The PDK used here is ASAP7 with modified .lib files: the timing, capacitance and power values were changed, while the .lef, .gds and wire RC files are unchanged. All results below are for the modified .lib, and differ from what the original PDK gives.

**src/rtl/time_keeper.sv**
```systemverilog
// Real-time clock. Counts synchronized tick_in rising edges into tenths and a
// packed-BCD 24-hour hh:mm:ss. Loads are checked for validity before they are applied.
module time_keeper #(
    parameter int unsigned TICKS_PER_SEC = 10
) (
    input  logic       clk,
    input  logic       clr,
    input  logic       tick_in,
    input  logic       run,
    input  logic       load,
    input  logic [7:0] load_hh,
    input  logic [7:0] load_mm,
    input  logic [7:0] load_ss,
    output logic [7:0] hh,
    output logic [7:0] mm,
    output logic [7:0] ss,
    output logic [3:0] tenths,
    output logic       sec_pulse,
    output logic       day_wrap,
    output logic       load_err
);
    localparam int unsigned BCD_W = 8;
    localparam int unsigned SUB_W = 4;
    localparam logic [SUB_W-1:0] SUB_MAX = SUB_W'(TICKS_PER_SEC - 1);

    function automatic logic [BCD_W-1:0] bcd_inc(input logic [BCD_W-1:0] v);
        if (v[3:0] == 4'd9) begin
            return {v[7:4] + 4'd1, 4'd0};
        end
        return {v[7:4], v[3:0] + 4'd1};
    endfunction

    // Both digits must be decimal before the packed compare against the limit is meaningful.
    function automatic logic bcd_ok(input logic [BCD_W-1:0] v, input logic [BCD_W-1:0] lim);
        return (v[7:4] <= 4'd9) && (v[3:0] <= 4'd9) && (v <= lim);
    endfunction

    logic             s1;
    logic             s2;
    logic             s3;
    logic             tick_edge_c;
    logic             load_ok_c;
    logic             tenths_wrap_c;
    logic             ss_wrap_c;
    logic             mm_wrap_c;
    logic             hh_wrap_c;
    logic [BCD_W-1:0] hh_nxt;
    logic [BCD_W-1:0] mm_nxt;
    logic [BCD_W-1:0] ss_nxt;
    logic [SUB_W-1:0] tenths_nxt;
    logic             sec_pulse_nxt;
    logic             day_wrap_nxt;
    logic             load_err_nxt;

    // Two-flop synchronizer plus a history flop for rising-edge detection.
    always_ff @(posedge clk) begin
        if (clr) begin
            s1 <= 1'b0;
            s2 <= 1'b0;
            s3 <= 1'b0;
        end else begin
            s1 <= tick_in;
            s2 <= s1;
            s3 <= s2;
        end
    end

    assign tick_edge_c   = s2 & ~s3;
    assign load_ok_c     = bcd_ok(load_hh, 8'h23) && bcd_ok(load_mm, 8'h59) &&
                           bcd_ok(load_ss, 8'h59);
    assign tenths_wrap_c = (tenths == SUB_MAX);
    assign ss_wrap_c     = (ss == 8'h59);
    assign mm_wrap_c     = (mm == 8'h59);
    assign hh_wrap_c     = (hh == 8'h23);

    // Next time value. A load always takes precedence and swallows a coincident edge.
    always_comb begin
        hh_nxt        = hh;
        mm_nxt        = mm;
        ss_nxt        = ss;
        tenths_nxt    = tenths;
        sec_pulse_nxt = 1'b0;
        day_wrap_nxt  = 1'b0;
        load_err_nxt  = 1'b0;
        if (load) begin
            if (load_ok_c) begin
                hh_nxt     = load_hh;
                mm_nxt     = load_mm;
                ss_nxt     = load_ss;
                tenths_nxt = '0;
            end else begin
                load_err_nxt = 1'b1;
            end
        end else if (tick_edge_c && run) begin
            if (tenths_wrap_c) begin
                tenths_nxt    = '0;
                sec_pulse_nxt = 1'b1;
                ss_nxt        = ss_wrap_c ? 8'h00 : bcd_inc(ss);
                if (ss_wrap_c) begin
                    mm_nxt = mm_wrap_c ? 8'h00 : bcd_inc(mm);
                    if (mm_wrap_c) begin
                        hh_nxt       = hh_wrap_c ? 8'h00 : bcd_inc(hh);
                        day_wrap_nxt = hh_wrap_c;
                    end
                end
            end else begin
                tenths_nxt = tenths + 4'd1;
            end
        end
    end

    // Time and strobe registers.
    always_ff @(posedge clk) begin
        if (clr) begin
            hh        <= '0;
            mm        <= '0;
            ss        <= '0;
            tenths    <= '0;
            sec_pulse <= 1'b0;
            day_wrap  <= 1'b0;
            load_err  <= 1'b0;
        end else begin
            hh        <= hh_nxt;
            mm        <= mm_nxt;
            ss        <= ss_nxt;
            tenths    <= tenths_nxt;
            sec_pulse <= sec_pulse_nxt;
            day_wrap  <= day_wrap_nxt;
            load_err  <= load_err_nxt;
        end
    end

endmodule

```
**config.mk**
```make
export PLATFORM = asap7
export DESIGN_NAME = time_keeper
export DESIGN_NICKNAME = d
export VERILOG_FILES = /design/src/rtl/time_keeper.sv
export SDC_FILE = /design/constraint.sdc
export NUM_CORES = 1
export LEC_CHECK = 0
export BUFFER_PORTS_ARGS = -buffer_cell BUFx2_ASAP7_75t_R
export CAP_MARGIN = 5
export CORE_MARGIN = 3
export CORE_UTILIZATION = 60
export CORNER = TC
export CTS_CLUSTER_DIAMETER = 10
export DETAILED_ROUTE_END_ITERATION = 10
export HOLD_SLACK_MARGIN = 5.0
export PLACE_DENSITY = 0.88
export SYNTH_ARGS = -nofsm -noshare
export SYNTH_HDL_FRONTEND = slang
export SYNTH_SLANG_ARGS = --single-unit
export TC_NLDM_LIB_FILES = /design/modified/asap7sc7p5t_AO_RVT_TT_nldm_211120.lib /design/modified/asap7sc7p5t_INVBUF_RVT_TT_nldm_220122.lib /design/modified/asap7sc7p5t_OA_RVT_TT_nldm_211120.lib /design/modified/asap7sc7p5t_SIMPLE_RVT_TT_nldm_211120.lib /design/modified/asap7sc7p5t_SEQ_RVT_TT_nldm_220123.lib
```
**constraint.sdc**
```tcl
# times in ps, capacitances in fF
create_clock -name clk -period 410 [get_ports clk]
set_clock_uncertainty 5 [all_clocks]
set_input_delay 82 -clock clk [delete_from_list [all_inputs] [get_ports clk]]
set_output_delay 82 -clock clk [all_outputs]
set_load 3 [all_outputs]
```
**asap7_excerpts/config.mk**
```make
# From asap7/config.mk (excerpt)
# A value set with ?= is a default, which the design's own settings replace.
export DONT_USE_CELLS          = *x1p*_ASAP7* *xp*_ASAP7*
export DONT_USE_CELLS          += SDF* ICG*
export MIN_ROUTING_LAYER       ?= M2
export MIN_CLK_ROUTING_LAYER   ?= M4
export MAX_ROUTING_LAYER       ?= M7
```
**asap7_excerpts/tech.lef**
```lef
# From asap7/lef/asap7_tech_1x_201209.lef (excerpt)
LAYER M1
  TYPE ROUTING ;
  DIRECTION VERTICAL ;
  PITCH 0.036 ;
  WIDTH 0.018 ;
END M1
LAYER M2
  TYPE ROUTING ;
  DIRECTION HORIZONTAL ;
  WIDTH 0.018 ;
  PITCH 0.045 0.036 ;
END M2
LAYER M3
  TYPE ROUTING ;
  DIRECTION VERTICAL ;
  PITCH 0.036 ;
  WIDTH 0.018 ;
END M3
LAYER M4
  TYPE ROUTING ;
  DIRECTION HORIZONTAL ;
  PITCH 0.048 ;
  WIDTH 0.024 ;
END M4
LAYER M5
  TYPE ROUTING ;
  DIRECTION VERTICAL ;
  PITCH 0.048 ;
  WIDTH 0.024 ;
END M5
LAYER M6
  TYPE ROUTING ;
  DIRECTION HORIZONTAL ;
  PITCH 0.064 ;
  WIDTH 0.032 ;
END M6
LAYER M7
  TYPE ROUTING ;
  DIRECTION VERTICAL ;
  PITCH 0.064 ;
  WIDTH 0.032 ;
  TYPE ROUTING ;
  DIRECTION VERTICAL ;
END M7
# From asap7/lef/asap7sc7p5t_28_R_1x_220121a.lef (excerpt)
SITE asap7sc7p5t
  CLASS CORE ;
  SIZE 0.054 BY 0.270 ;
END asap7sc7p5t
```
**asap7_excerpts/setRC.tcl**
```tcl
# From asap7/setRC.tcl (excerpt)
# kohm/um and fF/um, for estimates until the routed wires are extracted.
set_layer_rc -layer M2 -resistance 4.62311E-02 -capacitance 1.84542E-01
set_layer_rc -layer M3 -resistance 3.63251E-02 -capacitance 1.53955E-01
set_layer_rc -layer M4 -resistance 2.03083E-02 -capacitance 1.89434E-01
set_layer_rc -layer M5 -resistance 1.93005E-02 -capacitance 1.71593E-01
set_layer_rc -layer M6 -resistance 1.18619E-02 -capacitance 1.76146E-01
set_layer_rc -layer M7 -resistance 1.25311E-02 -capacitance 1.47030E-01
set_wire_rc -signal -resistance 3.23151E-02 -capacitance 1.73323E-01
set_wire_rc -clock -resistance 5.13971E-02 -capacitance 1.44549E-01
```
**asap7_excerpts/modified/cells.lib**
```liberty
/* Modified .lib (not the original ASAP7 values) */
/* Excerpt of the modified library that the flow read. Cells: for some kinds of gate, the type with
   the most instances after synthesis (run 1). It also covers part of the worst setup path after
   layout (run 1). Delay tables are given for some arcs of that path, cut to the rows and columns
   near its slews and loads. Of an arc's conditions, only those that set its delay on the path are
   kept. The other tables are samples, cut to their first index points. Units and nominal
   conditions, the same in each file, are given once. Other cells, attributes and tables are
   omitted. */
/* /design/modified/asap7sc7p5t_AO_RVT_TT_nldm_211120.lib (modified) */
library (asap7sc7p5t_AO_RVT_TT_nldm_211120) {
  delay_model : table_lookup;
  capacitive_load_unit (1,ff);
  leakage_power_unit : "1pW";
  time_unit : "1ps";
  voltage_unit : "1V";
  input_threshold_pct_fall : 50;
  input_threshold_pct_rise : 50;
  nom_voltage : 0.7;
  output_threshold_pct_fall : 50;
  output_threshold_pct_rise : 50;
  slew_lower_threshold_pct_fall : 10;
  slew_lower_threshold_pct_rise : 10;
  slew_upper_threshold_pct_fall : 90;
  slew_upper_threshold_pct_rise : 90;
  lu_table_template (delay_template_7x7_x1) {
    variable_1 : input_net_transition;
    variable_2 : total_output_net_capacitance;
  }
  power_lut_template (power_template_7x7_x1) {
    variable_1 : input_transition_time;
    variable_2 : total_output_net_capacitance;
  }
  cell (AO21x1_ASAP7_75t_R) {
    area : 0.08748;
    leakage_power () {
      value : 171.08;
    }
    pin (Y) {
      direction : output;
      function : "(A1 * A2) + (B)";
      timing () {
        related_pin : "A1";
        timing_sense : positive_unate;
        timing_type : combinational;
        cell_rise (delay_template_7x7_x1) {
          index_1 ("20, 40");
          index_2 ("5.76, 11.52, 23.04");
          values ( \
            "28.5842, 44.5178, 76.3021", \
            "31.0074, 46.9422, 78.7178" \
          );
        }
      }
      internal_power () {
        related_pin : "B";
        when : "(!A1 * !A2)";
        rise_power (power_template_7x7_x1) {
          index_1 ("5, 10, 20");
          index_2 ("0.72, 1.44, 2.88");
          values ( \
            "0.0909648, 0.0946134, 0.0976005", \
            "0.0872208, 0.0906633, 0.0937602", \
            "0.0835524, 0.0864537, 0.0903618" \
          );
        }
      }
    }
    pin (A1) {
      direction : input;
      capacitance : 0.594947;
    }
    pin (A2) {
      direction : input;
      capacitance : 0.609921;
    }
    pin (B) {
      direction : input;
      capacitance : 0.610689;
    }
  }
}
/* /design/modified/asap7sc7p5t_INVBUF_RVT_TT_nldm_220122.lib (modified) */
library (asap7sc7p5t_INVBUF_RVT_TT_nldm_211120) {
  lu_table_template (delay_template_7x7_x1) {
    variable_1 : input_net_transition;
    variable_2 : total_output_net_capacitance;
  }
  power_lut_template (power_template_7x7_x1) {
    variable_1 : input_transition_time;
    variable_2 : total_output_net_capacitance;
  }
  cell (BUFx2_ASAP7_75t_R) {
    area : 0.0729;
    leakage_power () {
      value : 216.917;
    }
    pin (Y) {
      direction : output;
      function : "A";
      timing () {
        related_pin : "A";
        timing_sense : positive_unate;
        timing_type : combinational;
        cell_rise (delay_template_7x7_x1) {
          index_1 ("5, 10, 20");
          index_2 ("11.52, 23.04, 46.08");
          values ( \
            "22.8707, 36.5837, 63.9456", \
            "23.933, 37.6309, 64.9962", \
            "25.8239, 39.5501, 66.9156" \
          );
        }
      }
      internal_power () {
        related_pin : "A";
        rise_power (power_template_7x7_x1) {
          index_1 ("5, 10, 20");
          index_2 ("1.44, 2.88, 5.76");
          values ( \
            "0.132083, 0.138399, 0.144103", \
            "0.129312, 0.135104, 0.141564", \
            "0.123546, 0.127244, 0.131391" \
          );
        }
      }
    }
    pin (A) {
      direction : input;
      capacitance : 0.416738;
    }
  }
  cell (BUFx3_ASAP7_75t_R) {
    area : 0.08748;
    pin (Y) {
      direction : output;
      function : "A";
      timing () {
        related_pin : "A";
        timing_sense : positive_unate;
        timing_type : combinational;
        cell_fall (delay_template_7x7_x1) {
          index_1 ("40, 80");
          index_2 ("5.76, 11.52");
          values ( \
            "20.6507, 24.6692", \
            "26.0359, 30.1918" \
          );
        }
      }
    }
    pin (A) {
      direction : input;
      capacitance : 0.49108;
    }
  }
  cell (INVx1_ASAP7_75t_R) {
    area : 0.04374;
    leakage_power () {
      value : 96.1785;
    }
    pin (Y) {
      direction : output;
      function : "!A";
      timing () {
        related_pin : "A";
        timing_sense : negative_unate;
        timing_type : combinational;
        cell_fall (delay_template_7x7_x1) {
          index_1 ("80, 160");
          index_2 ("5.76, 11.52");
          values ( \
            "38.1854, 55.1093", \
            "51.6199, 74.6247" \
          );
        }
      }
    }
    pin (A) {
      direction : input;
      capacitance : 0.669522;
    }
  }
}
/* /design/modified/asap7sc7p5t_OA_RVT_TT_nldm_211120.lib (modified) */
library (asap7sc7p5t_OA_RVT_TT_nldm_211120) {
  lu_table_template (delay_template_7x7_x1) {
    variable_1 : input_net_transition;
    variable_2 : total_output_net_capacitance;
  }
  cell (OA211x2_ASAP7_75t_R) {
    area : 0.11664;
    pin (Y) {
      direction : output;
      function : "(A1 * B * C) + (A2 * B * C)";
      timing () {
        related_pin : "B";
        timing_sense : positive_unate;
        timing_type : combinational;
        when : "(A1 * A2 * C)";
        cell_fall (delay_template_7x7_x1) {
          index_1 ("5, 10, 20");
          index_2 ("1.44, 2.88, 5.76");
          values ( \
            "28.7738, 32.0613, 37.3323", \
            "30.205, 33.52, 38.76", \
            "32.9114, 36.2104, 41.4858" \
          );
        }
      }
    }
    pin (A1) {
      direction : input;
      capacitance : 0.419759;
    }
    pin (A2) {
      direction : input;
      capacitance : 0.444541;
    }
    pin (B) {
      direction : input;
      capacitance : 0.338678;
    }
    pin (C) {
      direction : input;
      capacitance : 0.34783;
    }
  }
  cell (OA21x2_ASAP7_75t_R) {
    area : 0.10206;
    leakage_power () {
      value : 385.874;
    }
    pin (Y) {
      direction : output;
      function : "(A1 * B) + (A2 * B)";
    }
    pin (A1) {
      direction : input;
      capacitance : 0.477028;
    }
    pin (A2) {
      direction : input;
      capacitance : 0.503006;
    }
    pin (B) {
      direction : input;
      capacitance : 0.492482;
    }
  }
  cell (OAI21x1_ASAP7_75t_R) {
    area : 0.11664;
    pin (Y) {
      direction : output;
      function : "(!A1 * !A2) + (!B)";
      timing () {
        related_pin : "A1";
        timing_sense : negative_unate;
        timing_type : combinational;
        cell_fall (delay_template_7x7_x1) {
          index_1 ("20, 40, 80");
          index_2 ("0.72, 1.44");
          values ( \
            "8.57818, 10.6579", \
            "10.6432, 13.1874", \
            "13.3294, 16.7111" \
          );
        }
      }
    }
    pin (A1) {
      direction : input;
      capacitance : 0.956664;
    }
    pin (A2) {
      direction : input;
      capacitance : 0.819147;
    }
    pin (B) {
      direction : input;
      capacitance : 1.07559;
    }
  }
}
/* /design/modified/asap7sc7p5t_SIMPLE_RVT_TT_nldm_211120.lib (modified) */
library (asap7sc7p5t_SIMPLE_RVT_TT_nldm_211120) {
  lu_table_template (delay_template_7x7_x1) {
    variable_1 : input_net_transition;
    variable_2 : total_output_net_capacitance;
  }
  cell (AND3x1_ASAP7_75t_R) {
    area : 0.08748;
    leakage_power () {
      value : 134.011;
    }
    pin (Y) {
      direction : output;
      function : "(A * B * C)";
      timing () {
        related_pin : "A";
        timing_sense : positive_unate;
        timing_type : combinational;
        cell_rise (delay_template_7x7_x1) {
          index_1 ("5, 10");
          index_2 ("0.72, 1.44, 2.88");
          values ( \
            "19.7129, 23.117, 28.9388", \
            "20.8791, 24.3258, 30.0807" \
          );
        }
      }
    }
    pin (A) {
      direction : input;
      capacitance : 0.442316;
    }
    pin (B) {
      direction : input;
      capacitance : 0.414761;
    }
    pin (C) {
      direction : input;
      capacitance : 0.414217;
    }
  }
  cell (NAND2x1_ASAP7_75t_R) {
    area : 0.08748;
    leakage_power () {
      value : 144.152;
    }
    pin (Y) {
      direction : output;
      function : "(!A) + (!B)";
      timing () {
        related_pin : "A";
        timing_sense : negative_unate;
        timing_type : combinational;
        cell_rise (delay_template_7x7_x1) {
          index_1 ("5, 10, 20");
          index_2 ("1.44, 2.88");
          values ( \
            "11.3401, 16.2544", \
            "12.8809, 17.7788", \
            "15.9413, 20.8999" \
          );
        }
      }
    }
    pin (A) {
      direction : input;
      capacitance : 0.752539;
    }
    pin (B) {
      direction : input;
      capacitance : 0.752652;
    }
  }
  cell (NOR2x1_ASAP7_75t_R) {
    area : 0.08748;
    leakage_power () {
      value : 104.22;
    }
    pin (Y) {
      direction : output;
      function : "(!A * !B)";
      timing () {
        related_pin : "A";
        timing_sense : negative_unate;
        timing_type : combinational;
        cell_rise (delay_template_7x7_x1) {
          index_1 ("5, 10");
          index_2 ("0.72, 1.44");
          values ( \
            "6.2674, 8.16202", \
            "7.28277, 9.19235" \
          );
        }
      }
    }
    pin (A) {
      direction : input;
      capacitance : 0.811102;
    }
    pin (B) {
      direction : input;
      capacitance : 0.823916;
    }
  }
  cell (OR3x1_ASAP7_75t_R) {
    area : 0.08748;
    leakage_power () {
      value : 97.7986;
    }
    pin (Y) {
      direction : output;
      function : "(A) + (B) + (C)";
      timing () {
        related_pin : "A";
        timing_sense : positive_unate;
        timing_type : combinational;
        cell_rise (delay_template_7x7_x1) {
          index_1 ("5, 10, 20");
          index_2 ("0.72, 1.44");
          values ( \
            "7.98282, 9.819", \
            "8.98824, 10.8209", \
            "10.7132, 12.5504" \
          );
        }
      }
    }
    pin (A) {
      direction : input;
      capacitance : 0.567849;
    }
    pin (B) {
      direction : input;
      capacitance : 0.53094;
    }
    pin (C) {
      direction : input;
      capacitance : 0.531214;
    }
  }
  cell (XOR2x2_ASAP7_75t_R) {
    area : 0.16038;
    leakage_power () {
      value : 447.482;
    }
    pin (Y) {
      direction : output;
      function : "(A * !B) + (!A * B)";
      timing () {
        related_pin : "A";
        timing_sense : positive_unate;
        timing_type : combinational;
        when : "!B";
        cell_rise (delay_template_7x7_x1) {
          index_1 ("5, 10");
          index_2 ("1.44, 2.88, 5.76");
          values ( \
            "17.6939, 20.6948, 25.8377", \
            "18.6205, 21.6193, 26.7621" \
          );
        }
      }
    }
    pin (A) {
      direction : input;
      capacitance : 0.920837;
    }
    pin (B) {
      direction : input;
      capacitance : 0.972031;
    }
  }
}
/* /design/modified/asap7sc7p5t_SEQ_RVT_TT_nldm_220123.lib (modified) */
library (asap7sc7p5t_SEQ_RVT_TT_nldm_220123) {
  lu_table_template (delay_template_7x7) {
    variable_1 : input_net_transition;
    variable_2 : total_output_net_capacitance;
  }
  power_lut_template (passive_power_template_7x1) {
    variable_1 : input_transition_time;
  }
  cell (DFFHQNx1_ASAP7_75t_R) {
    area : 0.2916;
    leakage_power () {
      value : 369.877;
    }
    pin (QN) {
      direction : output;
      function : "IQN";
      timing () {
        related_pin : "CLK";
        timing_sense : non_unate;
        timing_type : rising_edge;
        cell_rise (delay_template_7x7) {
          index_1 ("5, 10");
          index_2 ("0.72, 1.44, 2.88");
          values ( \
            "31.4134, 34.6782, 39.9956", \
            "32.5696, 35.8381, 41.1566" \
          );
        }
      }
    }
    pin (CLK) {
      direction : input;
      capacitance : 0.517462;
      internal_power () {
        when : "(!D * !QN)";
        fall_power (passive_power_template_7x1) {
          index_1 ("5, 10, 20");
          values ( \
            "0.510715, 0.50766, 0.50241" \
          );
        }
      }
    }
    pin (D) {
      direction : input;
      capacitance : 0.609116;
    }
    ff (IQN,IQNN) {
      clocked_on : "CLK";
      next_state : "!D";
    }
  }
}
```
The following results are with the modified .lib, not the original.
### After elaboration in Yosys (flattened, before gate mapping)

Index checks and enable logic that the tools add are counted.

| cells by class | value |
|---|---|
| divide/modulo/power cells | 0 |
| add/subtract/negate cells | 7 |
| magnitude comparators | 9 |
| equality and inequality tests | 8 |
| multiply operators | 0 |
| mux-type cells | 45 |
| reduce and logical (&&, ||, !) cells | 26 |
| bitwise gates (word level) | 7 |
| shifts and indexed selects | 0 |

Operator list:

| cell | count |
|---|---|
| $mux 8 | 24 |
| $add 4x1->4 const B | 7 |
| $le 4x4->1 const B | 6 |
| $mux 1 | 17 |
| $eq 4x4->1 const B | 4 |
| $eq 8x7->1 const B | 2 |
| $le 8x7->1 const B | 2 |
| $mux 4 | 4 |
| $reduce_and 5->1 | 2 |
| $logic_and 1x1->1 | 9 |
| $reduce_bool 3->1 | 3 |
| $eq 8x6->1 const B | 1 |
| $le 8x6->1 const B | 1 |
| $reduce_and 4->1 | 2 |
| $reduce_bool 2->1 | 4 |
| $not 1->1 | 6 |
| $reduce_and 6->1 | 1 |
| $reduce_or 6->1 | 1 |
| $reduce_and 3->1 | 1 |
| $reduce_or 3->1 | 1 |
| $ne 2x1->1 const B | 1 |
| $reduce_and 2->1 | 1 |
| $reduce_or 2->1 | 1 |
| $and 1x1->1 | 1 |

| word-level totals | value |
|---|---|
| bits in read-only memories | 0 |
| memories kept | 0 |
| output and inout bits | 31 |
| bits in latches | 0 |
| RAM bits | 0 |
| register bits after elaboration | 34 |

### Depth between registers and ports, before layout

Gate-level depths: netlist (run 1).

| depth | value |
|---|---|
| depth after elaboration | 14 |
| depth in mapped cells | 8 |
| depth with buffers taken out | 6 |

### Worst setup path before layout (run 1)

No wires, ideal clock.

| path | value |
|---|---|
| kind | input -> register |
| start | in load_mm[7] |
| end | reg tenths[2] |
| setup slack | 165.2 ps |
| arrival | 233.0 ps |
| stages on the path | 7 |
| data required time | 398.3 ps |
| setup time | 6.7 ps |
| path through | OR4x1 > OR4x1 > OA21x2 > OR4x1 > XNOR2x2 > AND3x1 > BUFx2 |

| on the way | value |
|---|---|
| longest elaborated chain between the ends | 7 |

Ends and longest elaborated chain:

| item | RTL line | RTL |
|---|---|---|
| start: declaration | 12 | `input logic [7:0] load_mm,` |
| parallel branches: the longest is 2 deep, another holds $le 8x7->1 | - |  |
| $logic_and 1x1->1 * | 35 | `return (v[7:4] <= 4'd9) && (v[3:0] <= 4'd9) && (v <= lim);` |
| $logic_and 1x1->1 * (2 in series) | 69 | `assign load_ok_c = bcd_ok(load_hh, 8'h23) && bcd_ok(load_mm, 8'h59) &&` |
| $ne 2x1->1 (no source line) * | - |  |
| $reduce_and 2->1 (no source line) * | - |  |
| end signal: assignment | 126 | `tenths <= tenths_nxt;` |
| end: declaration | 17 | `output logic [3:0] tenths,` |

Every way passes the cells marked *.
A chain may end at the register's enable or synchronous reset.

### Worst setup path after layout (run 1)

| path | value |
|---|---|
| start | in load |
| end | reg mm[2] |

| on the way | value |
|---|---|
| longest elaborated chain between the ends | 2 |

Ends and longest elaborated chain:

| item | RTL line | RTL |
|---|---|---|
| start: declaration | 10 | `input logic load,` |
| $ne 2x1->1 (no source line) or $reduce_bool 2->1 (tied branches) | - |  |
| $reduce_and 4->1 (no source line) | - |  |
| end signal: assignment | 124 | `mm <= mm_nxt;` |
| end: declaration | 15 | `output logic [7:0] mm,` |

Several ways; a longest one is shown, not always the timed one.

### The excerpt's cells in the synthesized netlist (run 1)

Instances and area:

| cell | count | area (um^2) |
|---|---|---|
| DFFHQNx1 | 34 | 9.914 |
| INVx1 | 34 | 1.487 |
| BUFx2 | 30 | 2.187 |
| AO21x1 | 22 | 1.925 |
| AND3x1 | 15 | 1.312 |
| NAND2x1 | 15 | 1.312 |
| OA21x2 | 14 | 1.429 |
| OA211x2 | 12 | 1.400 |
| OR3x1 | 11 | 0.962 |
| NOR2x1 | 10 | 0.875 |
| OAI21x1 | 6 | 0.700 |
| XOR2x2 | 4 | 0.642 |
| BUFx3 | 1 | 0.087 |
| types not in the excerpt (24) | 83 | 10.046 |
| total | 291 | 34.278 |

### Slew, load and delay along the final worst setup path (run 1)

With extracted wires. A load is pins plus wire; the timer also models wire resistance, so a delay can differ from the table's value at that load.

| launch | value |
|---|---|
| kind | input -> register |
| input arrival | 82.0 ps |

Arc by arc:

| cell | arc | edges | wire delay to the input (ps) | slew at the input (ps) | fanout | load capacitance (fF) | cell delay (ps) | arrival at the output (ps) |
|---|---|---|---|---|---|---|---|---|
| BUFx2 | A->Y | rise->rise | 0.1 | 0.3 | 39 | 29.77 | 37.9 | 120.0 |
| INVx1 | A->Y | rise->fall | 6.5 | 91.4 | 11 | 5.92 | 40.4 | 167.0 |
| BUFx3 | A->Y | fall->fall | 0.3 | 48.4 | 15 | 10.37 | 24.3 | 191.5 |
| NAND2x1 | A->Y | fall->rise | 0.5 | 18.7 | 4 | 2.51 | 19.1 | 211.2 |
| AO21x1 | A1->Y | rise->rise | 0.1 | 25.4 | 7 | 6.14 | 29.6 | 240.9 |
| OAI21x1 | A1->Y | rise->fall | 1.2 | 42.5 | 1 | 0.48 | 9.9 | 252.0 |
| OA211x2 | B->Y | fall->fall | 0.0 | 10.5 | 1 | 0.68 | 28.6 | 280.6 |

| end of the path | value |
|---|---|
| arrival | 280.7 ps |
| data required time | 430.5 ps |
| setup slack | 149.8 ps |

The following results are with the modified .lib, not the original.
==> results.yml, run 1 <==
timing:
  finalMaxSlewViolations: 0
  finalHoldWorstSlack_ps: 25.9
  max_freq_mhz: 3840
  grt_setup_unrepaired: "no"
  finalHoldViolations: 0
  finalWorstPathRequiredPeriod_ps: 260
  slew_at_the_pin_closest_to_its_max_slew_limit_ps: 120
  totalNegativeSetupSlack_ps: 0
  setup_violations: 0
  relSlewSlack: 0.626
  final_min_period_over_clock_period: 0.635
routing:
  routed-via-count: 2821
  drcViolationCount: 0
  drt-vias-per-instance: 7.44
  drt_iter0_drc: 99
  routed_wire_length_per_instance_um: 2.20
  firstDrtPassIters: 4
  antenna_left: 0
  postRouteWirelength_um: 835
critical_path:
  worstRegToRegCells: 6
  crit_fanout: 39
  max_stage_delay_ps: 40
  rrSetupSlack_ps: 181
  cp_data_arrival_time_ps: 281
  crit_slowest_cell: "INVx1_ASAP7_75t_R"
  r2r-start: "mm[0]"
  reg_to_reg_critical_path_endpoint: "hh[7]"
  worstSetupStartpointType: "primary input"
  cp-end-kind: "register"
  crit_start: "load"
  criticalPathCategory: "primary input to register"
  worst_path_cell_trace: "BUFx2, INVx1, BUFx3, NAND2x1, AO21x1, OAI21x1, OA211x2"
  cp-endpoint: "mm[2]"
  worstPathRequired_ps: 431
clocking:
  cts_repair_resize_count: 0
  cts.clk_slew.worst_paths_ps: 18
  ctsLongestPathBuffers: 2
  cts_buffers: 5
  cts_setup_buffers: 0
  worstSkewPairLatency_ps: 30
  postCtsHoldBufs: 0
  clock_sinks: 34
  cts.htree.levels: 2
  cts_tree: "done"
  ctsRootBufferMaster: "BUFx2_ASAP7_75t_R"
floorplanning:
  initial_core_util: 0.626
  floorplan.die.width_um: 13.6
  rows: 27
  die_h_um: 13.6
  die_area_sq_um: 184
  coreArea_sq_um: 54.7
  count_of_boundary_i_o_pins: 60
power_and_ir_drop:
  power.density_nw_per_um2: 4150
  clk_network_pwr_share: 0.319
  seqPwrFrac: 0.557
  switchingPower_mw: 0.0449
  vdd_drop_max_uv: 1090
  cellInternalPower_mw: 0.114
  p_comb_frac: 0.124
  cellLeakagePower_nw: 56.7
  power_switching_share: 0.283
yosys:
  synth.net_count: 320
  netlist-cell-type-count: 37
  yosys_register_bits: 34
  post_synth_instance_area_sq_um: 34.3
  sequential_cell_area_fraction_in_the_yosys_report: 0.289
  synth_top_cells_by_area: "DFFHQNx1_ASAP7_75t_R, BUFx2_ASAP7_75t_R, AO21x1_ASAP7_75t_R"
  async_flop_share: 0
  synth_top_area_cell: "DFFHQNx1_ASAP7_75t_R"
  synthFlopType: "DFFHQNx1_ASAP7_75t_R"
  synthDominantCellAreaShare: 0.289
  synth_warnings: 1
  syn_inst: 291
  avgSynthCellArea_sq_um: 0.118
finish:
  layout.nets: 354
  mostFrequentLayoutCell: "BUFx2_ASAP7_75t_R"
  final_cell_mix: "BUFx2_ASAP7_75t_R, INVx1_ASAP7_75t_R, DFFHQNx1_ASAP7_75t_R"
  insertedDiodeCount: 0
  layout-area-overhead-vs-synth_pct: 11.7
  post-route-cell-area_sq_um: 38.3
  post_route_cells_drive_above_1_share: 0.397
placed_design:
  hpwl_um: 662
  placed_cell_area_sq_um: 37.7
  place.gp.congestion: 0.569
  io_buffers: 59
grt:
  grt_max_degree: 40
  grt.m4_usage: 0.0337
  via_count_of_the_first_global_routing_pass: 2517
  grt.overflow.total: 0
  grt_first_pass_wirelength_um: 1260
  track_usage: 0.0538
  grt.m2_usage: 0.111
  busiest_layer: "M2"
  grtUsagem3: 0.0983
run:
  timing.max_cap.violations: 0
min_path:
  min_path_type: "register to register"
  hold_path_depth: 1
outcome:
  run_status: "finished clean"
-- sequential cells by signal, indices dropped and copies added (netlist names) --
signal	cells
s2	1
ss	8
hh	8
s3	1
mm	8
day_wrap	1
tenths	4
load_err	1
sec_pulse	1
s1	1
-- metal layers --
metal	routed length, um	vias up
M2	290	1467
M1	-	1083
M6	0	0
M5	52	0
M3	372	219
M7	0	-
M4	119	52
-- Yosys cell counts, types with 2 or more instances --
cell	instances
OR3x1_ASAP7_75t_R	11
OR2x2_ASAP7_75t_R	4
AND4x1_ASAP7_75t_R	7
AND5x2_ASAP7_75t_R	2
XNOR2x2_ASAP7_75t_R	2
AO21x1_ASAP7_75t_R	22
INVx2_ASAP7_75t_R	4
OA211x2_ASAP7_75t_R	12
OR4x1_ASAP7_75t_R	10
INVx1_ASAP7_75t_R	34
OAI21x1_ASAP7_75t_R	6
AND2x2_ASAP7_75t_R	12
AND3x1_ASAP7_75t_R	15
AOI211x1_ASAP7_75t_R	4
DFFHQNx1_ASAP7_75t_R	34
AOI22x1_ASAP7_75t_R	3
AOI221x1_ASAP7_75t_R	2
BUFx6f_ASAP7_75t_R	2
NAND2x1_ASAP7_75t_R	15
AO32x1_ASAP7_75t_R	11
OA22x2_ASAP7_75t_R	2
XOR2x2_ASAP7_75t_R	4
BUFx2_ASAP7_75t_R	30
AO22x1_ASAP7_75t_R	3
AOI21x1_ASAP7_75t_R	5
OA21x2_ASAP7_75t_R	14
NOR2x1_ASAP7_75t_R	10
AO221x1_ASAP7_75t_R	2
-- area by class of cell --
cell class	instances	area, sq um
Sequential cell	34	9.91
Tap cell	54	1.57
Fill cell	326	16.4
Multi-Input combinational cell	185	20.0
Inverter	39	1.79
Timing Repair Buffer	60	4.39
Clock buffer	7	0.598
-- power groups by stage --
| stage | combinational, mW | sequential, mW | clock (mW) |
|---|---|---|---|
| final | 0.0197 | 0.0884 | 0.0506 |
| after global routing | 0.0208 | 0.0883 | 0.0536 |
| after CTS | 0.0196 | 0.0885 | 0.0505 |
| after detailed placement | 0.0195 | 0.0917 | 0 |
| after global placement | 0.0194 | 0.0917 | 0 |
| after floorplan | 0.0132 | 0.0916 | 0 |
-- worst min-delay path by stage --
stage,startpoint,to,slack (ps)
after floorplan,s1,s2,25
after global placement,s1,s2,25
after detailed placement,s1,s2,26
after CTS,s1,s2,26
after global routing,s1,s2,28
final,s1,s2,26
-- critical path, delay by kind of cell --
kind            cells  cell delay (ps)
buf+inv             3              103
simple gates        1               19
compound gates      3               68
-- metrics by stage --
stage	worst slack [ps]	total power, mW	cells	utilization
detailed placement	121	0.111	372	0.689
global route	143	0.163	379	0.699
CTS	153	0.159	379	0.699
finish	150	0.159	379	0.699
global placement	123	0.111	372	0.689
floorplan	165	0.105	291	-
-- cell families (layout without fill, tap and decap cells) --
group                  after synthesis  in the layout  synth area share
buffers and inverters               72            106             0.127
XOR/XNOR                             6              6            0.0281
AO/OA/AOI/OAI                       88             88             0.297
AND/OR/NAND/NOR                     91             91             0.259
flip-flops                          34             34             0.289
No activity file was read; power rests on OpenSTA's default activity.
==> run 2, diff against run 1 <==
- ABC_AREA: default -> 1
- CORE_UTILIZATION: 60 -> 51
- PLACE_DENSITY: 0.88 -> 0.79
- clock period: 410 -> 230 ps (I/O delays scaled with it)
The following results are with the modified .lib, not the original.
==> run 2 against run 1 <==
Net effect:
- combinational power rose to 4.3 times the previous value
- worst setup slack worse by 120 ps
- die area up 16%
- design area up 13%
- hold slack worse by 2.2 ps
- first-iteration DRC count down 73%
- register-to-register slack worse by 150 ps
- cell count up 13%
- critical path type is now register to register
- utilization down 7.1 points
- non-clock buffer count up 3
- critical path depth up 1
- count of clock-buffer cells in the layout unchanged
==> results.yml, run 2 <==
min_path:
  whs_endpoint: "ss[4]"
  hold_path_depth: 3
  min_path_type: "primary input to register"
  hold_path_startpoint: "load_ss[4]"
clocking:
  cts.clk_slew.worst_paths_ps: 21
  cts_buffers: 5
  cts.htree.levels: 2
  clock_sinks: 34
  ctsLongestPathBuffers: 2
  cts_repair_resize_count: 0
  cts_tree: "done"
  postCtsHoldBufs: 0
  worstSkewPairLatency_ps: 30
  ctsRootBufferMaster: "BUFx2_ASAP7_75t_R"
  cts_setup_buffers: 0
routing:
  drt_iter0_drc: 27
  postRouteWirelength_um: 825
  drcViolationCount: 0
  routed_wire_length_per_instance_um: 1.93
  routed-via-count: 2739
  firstDrtPassIters: 4
  drt-vias-per-instance: 6.41
  antenna_left: 0
yosys:
  synth.net_count: 341
  sequential_cell_area_fraction_in_the_yosys_report: 0.264
  post_synth_instance_area_sq_um: 37.6
  synth_top_area_cell: "DFFHQNx1_ASAP7_75t_R"
  async_flop_share: 0
  syn_inst: 312
  synthFlopType: "DFFHQNx1_ASAP7_75t_R"
  synth_top_cells_by_area: "DFFHQNx1_ASAP7_75t_R, NOR2x1_ASAP7_75t_R, NOR3x1_ASAP7_75t_R"
  netlist-cell-type-count: 33
  yosys_register_bits: 34
  synth_warnings: 1
  avgSynthCellArea_sq_um: 0.120
  synthDominantCellAreaShare: 0.264
  ys_top_cells_by_count: "INVx1_ASAP7_75t_R, NOR2x1_ASAP7_75t_R, DFFHQNx1_ASAP7_75t_R, NAND2x1_ASAP7_75t_R, AO21x1_ASAP7_75t_R"
placed_design:
  detailedPlace.worstSlack_ps: 32.0
  place.gp.congestion: 0.533
  hpwl_um: 696
  placed_cell_area_sq_um: 42.7
  io_buffers: 59
critical_path:
  worstSetupStartpointType: "register"
  cp_data_arrival_time_ps: 215
  crit_fanout: 8
  r2r-start: "ss[4]"
  reg_to_reg_critical_path_endpoint: "hh[7]"
  cp-end-kind: "register"
  worstPathRequired_ps: 247
  rrSetupSlack_ps: 32
  criticalPathCategory: "register to register"
  worstRegToRegCells: 8
timing:
  totalNegativeSetupSlack_ps: 0
  finalHoldViolations: 0
  relSlewSlack: 0.749
  finalMaxSlewViolations: 0
  setup_violations: 0
  max_freq_mhz: 5050
  grt_setup_unrepaired: "no"
  slew_at_the_pin_closest_to_its_max_slew_limit_ps: 80.2
  final_min_period_over_clock_period: 0.860
  final_critical_path_setup_slack_ps: 32.1
  finalWorstPathRequiredPeriod_ps: 198
power_and_ir_drop:
  post-layout-total-power_mw: 0.357
  power_switching_share: 0.351
  power.density_nw_per_um2: 8230
  vdd_drop_max_uv: 3230
  clk_network_pwr_share: 0.282
  seqPwrFrac: 0.478
  cellInternalPower_mw: 0.232
  switchingPower_mw: 0.125
  p_comb_frac: 0.240
  cellLeakagePower_nw: 56.4
finish:
  post-route-cell-area_sq_um: 43.4
  layout.nets: 395
  post_route_cells_drive_above_1_share: 0.313
  biggestRegsByFlops: "hh (8), mm (8), ss (8)"
  mostFrequentLayoutCell: "BUFx2_ASAP7_75t_R"
  insertedDiodeCount: 0
  final_cell_mix: "BUFx2_ASAP7_75t_R, INVx1_ASAP7_75t_R, NOR2x1_ASAP7_75t_R"
  layout-area-overhead-vs-synth_pct: 15.5
run:
  timing.max_cap.violations: 0
grt:
  track_usage: 0.0479
  grt_max_degree: 22
  via_count_of_the_first_global_routing_pass: 2612
  grt_first_pass_wirelength_um: 1310
  grt.overflow.total: 0
floorplanning:
  initial_core_util: 0.544
  die_h_um: 14.6
  coreArea_sq_um: 69.1
  count_of_boundary_i_o_pins: 60
  rows: 30
  floorplan.die.width_um: 14.6
  die_area_sq_um: 213
outcome:
  run_status: "finished clean"
## run 2: final cells by class
class,instances,area [sq um]
sequential,34,9.91
fill,387,25.7
tap,60,1.75
timing repair buffer,63,4.65
multi-input combinational,211,24.0
inverter,51,2.36
clock buffer,7,0.685
clock inverter,1,0.0583
## run 2: kinds of logic after synthesis
logic type	count (synthesis)	share of synthesized area
AND/OR/NAND/NOR	118	0.331
buffers and inverters	67	0.0978
XOR/XNOR	16	0.0683
AO/OA/AOI/OAI	77	0.239
flip-flops	34	0.264
## run 2: power groups by stage
stage	clock, mW	sequential, mW	combinational, mW
CTS	0.102	0.171	0.0867
global route	0.108	0.171	0.0913
global placement	0	0.176	0.0857
detailed placement	0	0.177	0.0864
floorplan	0	0.173	0.0683
finish	0.101	0.171	0.0856
## run 2: worst max-delay path: stages (launching register included)
cell and delay [ps]:
DFFHQNx1_ASAP7_75t_R 55, INVx6_ASAP7_75t_R 11, NAND2x2_ASAP7_75t_R 12, NOR2x2_ASAP7_75t_R 11, AOI21x1_ASAP7_75t_R 14, NOR2x2_ASAP7_75t_R 12
NAND3x1_ASAP7_75t_R 39, NOR3x1_ASAP7_75t_R 21, NOR2x2_ASAP7_75t_R 8
## run 2: worst max path at each step
stage | startpoint | end | slack (ps) | cells after the start
6_report | ss[4] | hh[7] | 32 | 8
5_1_grt | ss[4] | mm[5] | 25 | 10
4_1_cts | ss[4] | mm[5] | 33 | 10
3_5_place_dp | load_ss[7] | mm[5] | 32 | 11
3_3_place_gp | load_ss[7] | mm[5] | 34 | 11
2_1_floorplan | load_ss[7] | mm[5] | 55 | 10
## run 2: through the flow
stage,std cells,util,hold WS [ps]
CTS,427,0.628,23.3
global route,427,0.628,23.2
finish,427,0.628,23.7
floorplan,312,-,25.1
global placement,419,0.617,25.4
detailed placement,419,0.617,25.6
## run 2: layer usage
metal	vias to the layer above	global-route usage	wire length, um
M1	1120	-	-
M6	0	0	0
M3	152	0.0835	332
M4	30	0.0324	126
M7	-	0	0
M5	0	0.0182	48
M2	1437	0.102	317
==> run 3, diff against run 2 <==
- RECOVER_POWER: default -> 25
The following results are with the modified .lib, not the original.
==> run 3 against run 2 <==
Net effect:
- utilization fell by 0.11 points
- design area shrank 0.17%
- via count unchanged
- sequential share of layout area about the same
- non-clock buffer count unchanged
- register-to-register slack hardly changed
- hold slack about the same
- sequential cell count stayed put
- first-iteration DRC count unchanged
- cell count did not move
- die area is the same
- highest routed layer unchanged
==> results.yml, run 3 (synthesis results as in run 2) <==
power_and_ir_drop:
  power_switching_share: 0.351
  switchingPower_mw: 0.125
  seqPwrFrac: 0.478
  vdd_drop_max_uv: 3230
  cellLeakagePower_nw: 56.1
  power.density_nw_per_um2: 8230
  post-layout-total-power_mw: 0.357
  clk_network_pwr_share: 0.283
  cellInternalPower_mw: 0.232
  p_comb_frac: 0.239
timing:
  final_min_period_over_clock_period: 0.866
  max_freq_mhz: 5020
  final_critical_path_setup_slack_ps: 30.9
  grt_setup_unrepaired: "no"
  relSlewSlack: 0.713
  setup_violations: 0
  totalNegativeSetupSlack_ps: 0
  finalHoldWorstSlack_ps: 23.8
  finalMaxSlewViolations: 0
  finalHoldViolations: 0
  finalWorstPathRequiredPeriod_ps: 199
  slew_at_the_pin_closest_to_its_max_slew_limit_ps: 91.8
critical_path:
  worstPathRequired_ps: 246
  crit_slowest_cell: "DFFHQNx1_ASAP7_75t_R"
  max_stage_delay_ps: 55
  criticalPathCategory: "register to register"
  worstSetupStartpointType: "register"
  cp-end-kind: "register"
  cp_data_arrival_time_ps: 215
  cpMostUsedCell: "NOR2x2_ASAP7_75t_R"
  worst_path_cell_trace: "INVx6, NAND2x2, NOR2x2, AOI21x1, NOR2x2, OAI21x1, NOR2x2, INVx1, NOR2x1, NOR2x2"
  crit_fanout: 8
finish:
  biggestRegsByFlops: "hh (8), mm (8), ss (8)"
  layout.core_utilization: 0.627
  layout.nets: 395
  mostFrequentLayoutCell: "BUFx2_ASAP7_75t_R"
  final_cell_mix: "BUFx2_ASAP7_75t_R, INVx1_ASAP7_75t_R, NOR2x1_ASAP7_75t_R"
  layout.cells.non_filler: 427
  insertedDiodeCount: 0
  post_route_cells_drive_above_1_share: 0.305
  post-route-cell-area_sq_um: 43.3
  fillers: 390
  layout-area-overhead-vs-synth_pct: 15.3
min_path:
  min_path_type: "primary input to register"
clocking:
  ctsLongestPathBuffers: 2
  cts_tree: "done"
  clock_sinks: 34
  cts_setup_buffers: 0
  worstSkewPairLatency_ps: 30
  cts_buffers: 5
  cts.clk_slew.worst_paths_ps: 21
  ctsRootBufferMaster: "BUFx2_ASAP7_75t_R"
  cts_repair_resize_count: 0
  postCtsHoldBufs: 0
  cts.htree.levels: 2
placed_design:
  place.gp.congestion: 0.533
  detailedPlace.worstSlack_ps: 32.0
  place.detailed.instances: 419
  io_buffers: 59
  hpwl_um: 696
  placed_cell_area_sq_um: 42.7
run:
  timing.max_cap.violations: 0
routing:
  routed-via-count: 2739
  drt-vias-per-instance: 6.41
  routed_wire_length_per_instance_um: 1.93
  drcViolationCount: 0
  postRouteWirelength_um: 826
  drt_iter0_drc: 27
  antenna_left: 0
  firstDrtPassIters: 4
floorplanning:
  initial_core_util: 0.544
  count_of_boundary_i_o_pins: 60
  rows: 30
  floorplan.die.width_um: 14.6
  coreArea_sq_um: 69.1
  die_area_sq_um: 213
  die_h_um: 14.6
grt:
  track_usage: 0.0479
  grt_first_pass_wirelength_um: 1310
  via_count_of_the_first_global_routing_pass: 2612
  grt.overflow.total: 0
  grt_max_degree: 22
outcome:
  run_status: "finished clean"
## run 3: changes by cell type in the layout (fill, tap and decap cells not counted)
cell	delta
BUFx2_ASAP7_75t_R	+2
BUFx3_ASAP7_75t_R	-2
INVx1_ASAP7_75t_R	+3
INVx2_ASAP7_75t_R	-3
## run 3: cell type report
| cell class | count | area, sq um | share of cell area |
|---|---|---|---|
| tap | 60 | 1.75 | 0.0404 |
| timing repair buffer | 63 | 4.62 | 0.107 |
| multi-input combinational | 211 | 24.0 | 0.553 |
| clock buffer | 7 | 0.685 | 0.0158 |
| inverter | 51 | 2.32 | 0.0535 |
| clock inverter | 1 | 0.0583 | 0.00135 |
| sequential | 34 | 9.91 | 0.229 |
## run 3: worst max-delay path: cells and delay by family (launching register included)
kind	cells	cell delay, ps
compound gates	2	32
buf+inv	2	22
flops	1	55
simple gates	6	73
## run 3: layer usage
layer  global-route usage  routed length (um)
M2                  0.102                 317
M3                 0.0835                 332
M4                 0.0324                 126
M5                 0.0182                  48
M6                      0                   0
M7                      0                   0
## run 3: path summary, 6_finish.rpt
path | from | endpoint | slack [ps] | depth (start not counted)
hold reg to reg | s1 | s2 | 25 | 1
hold / removal | load_ss[4] | ss[4] | 24 | 3
setup reg to reg | ss[4] | mm[5] | 31 | 10
setup / recovery | ss[4] | mm[5] | 31 | 10
## run 3: power by group through the flow
stage,Combinational (mW),Sequential [mW],Clock (mW)
after CTS,0.0867,0.171,0.102
final,0.0853,0.171,0.101
after global routing,0.0910,0.171,0.108
after global placement,0.0857,0.176,0
after detailed placement,0.0864,0.177,0
after floorplan,0.0683,0.173,0
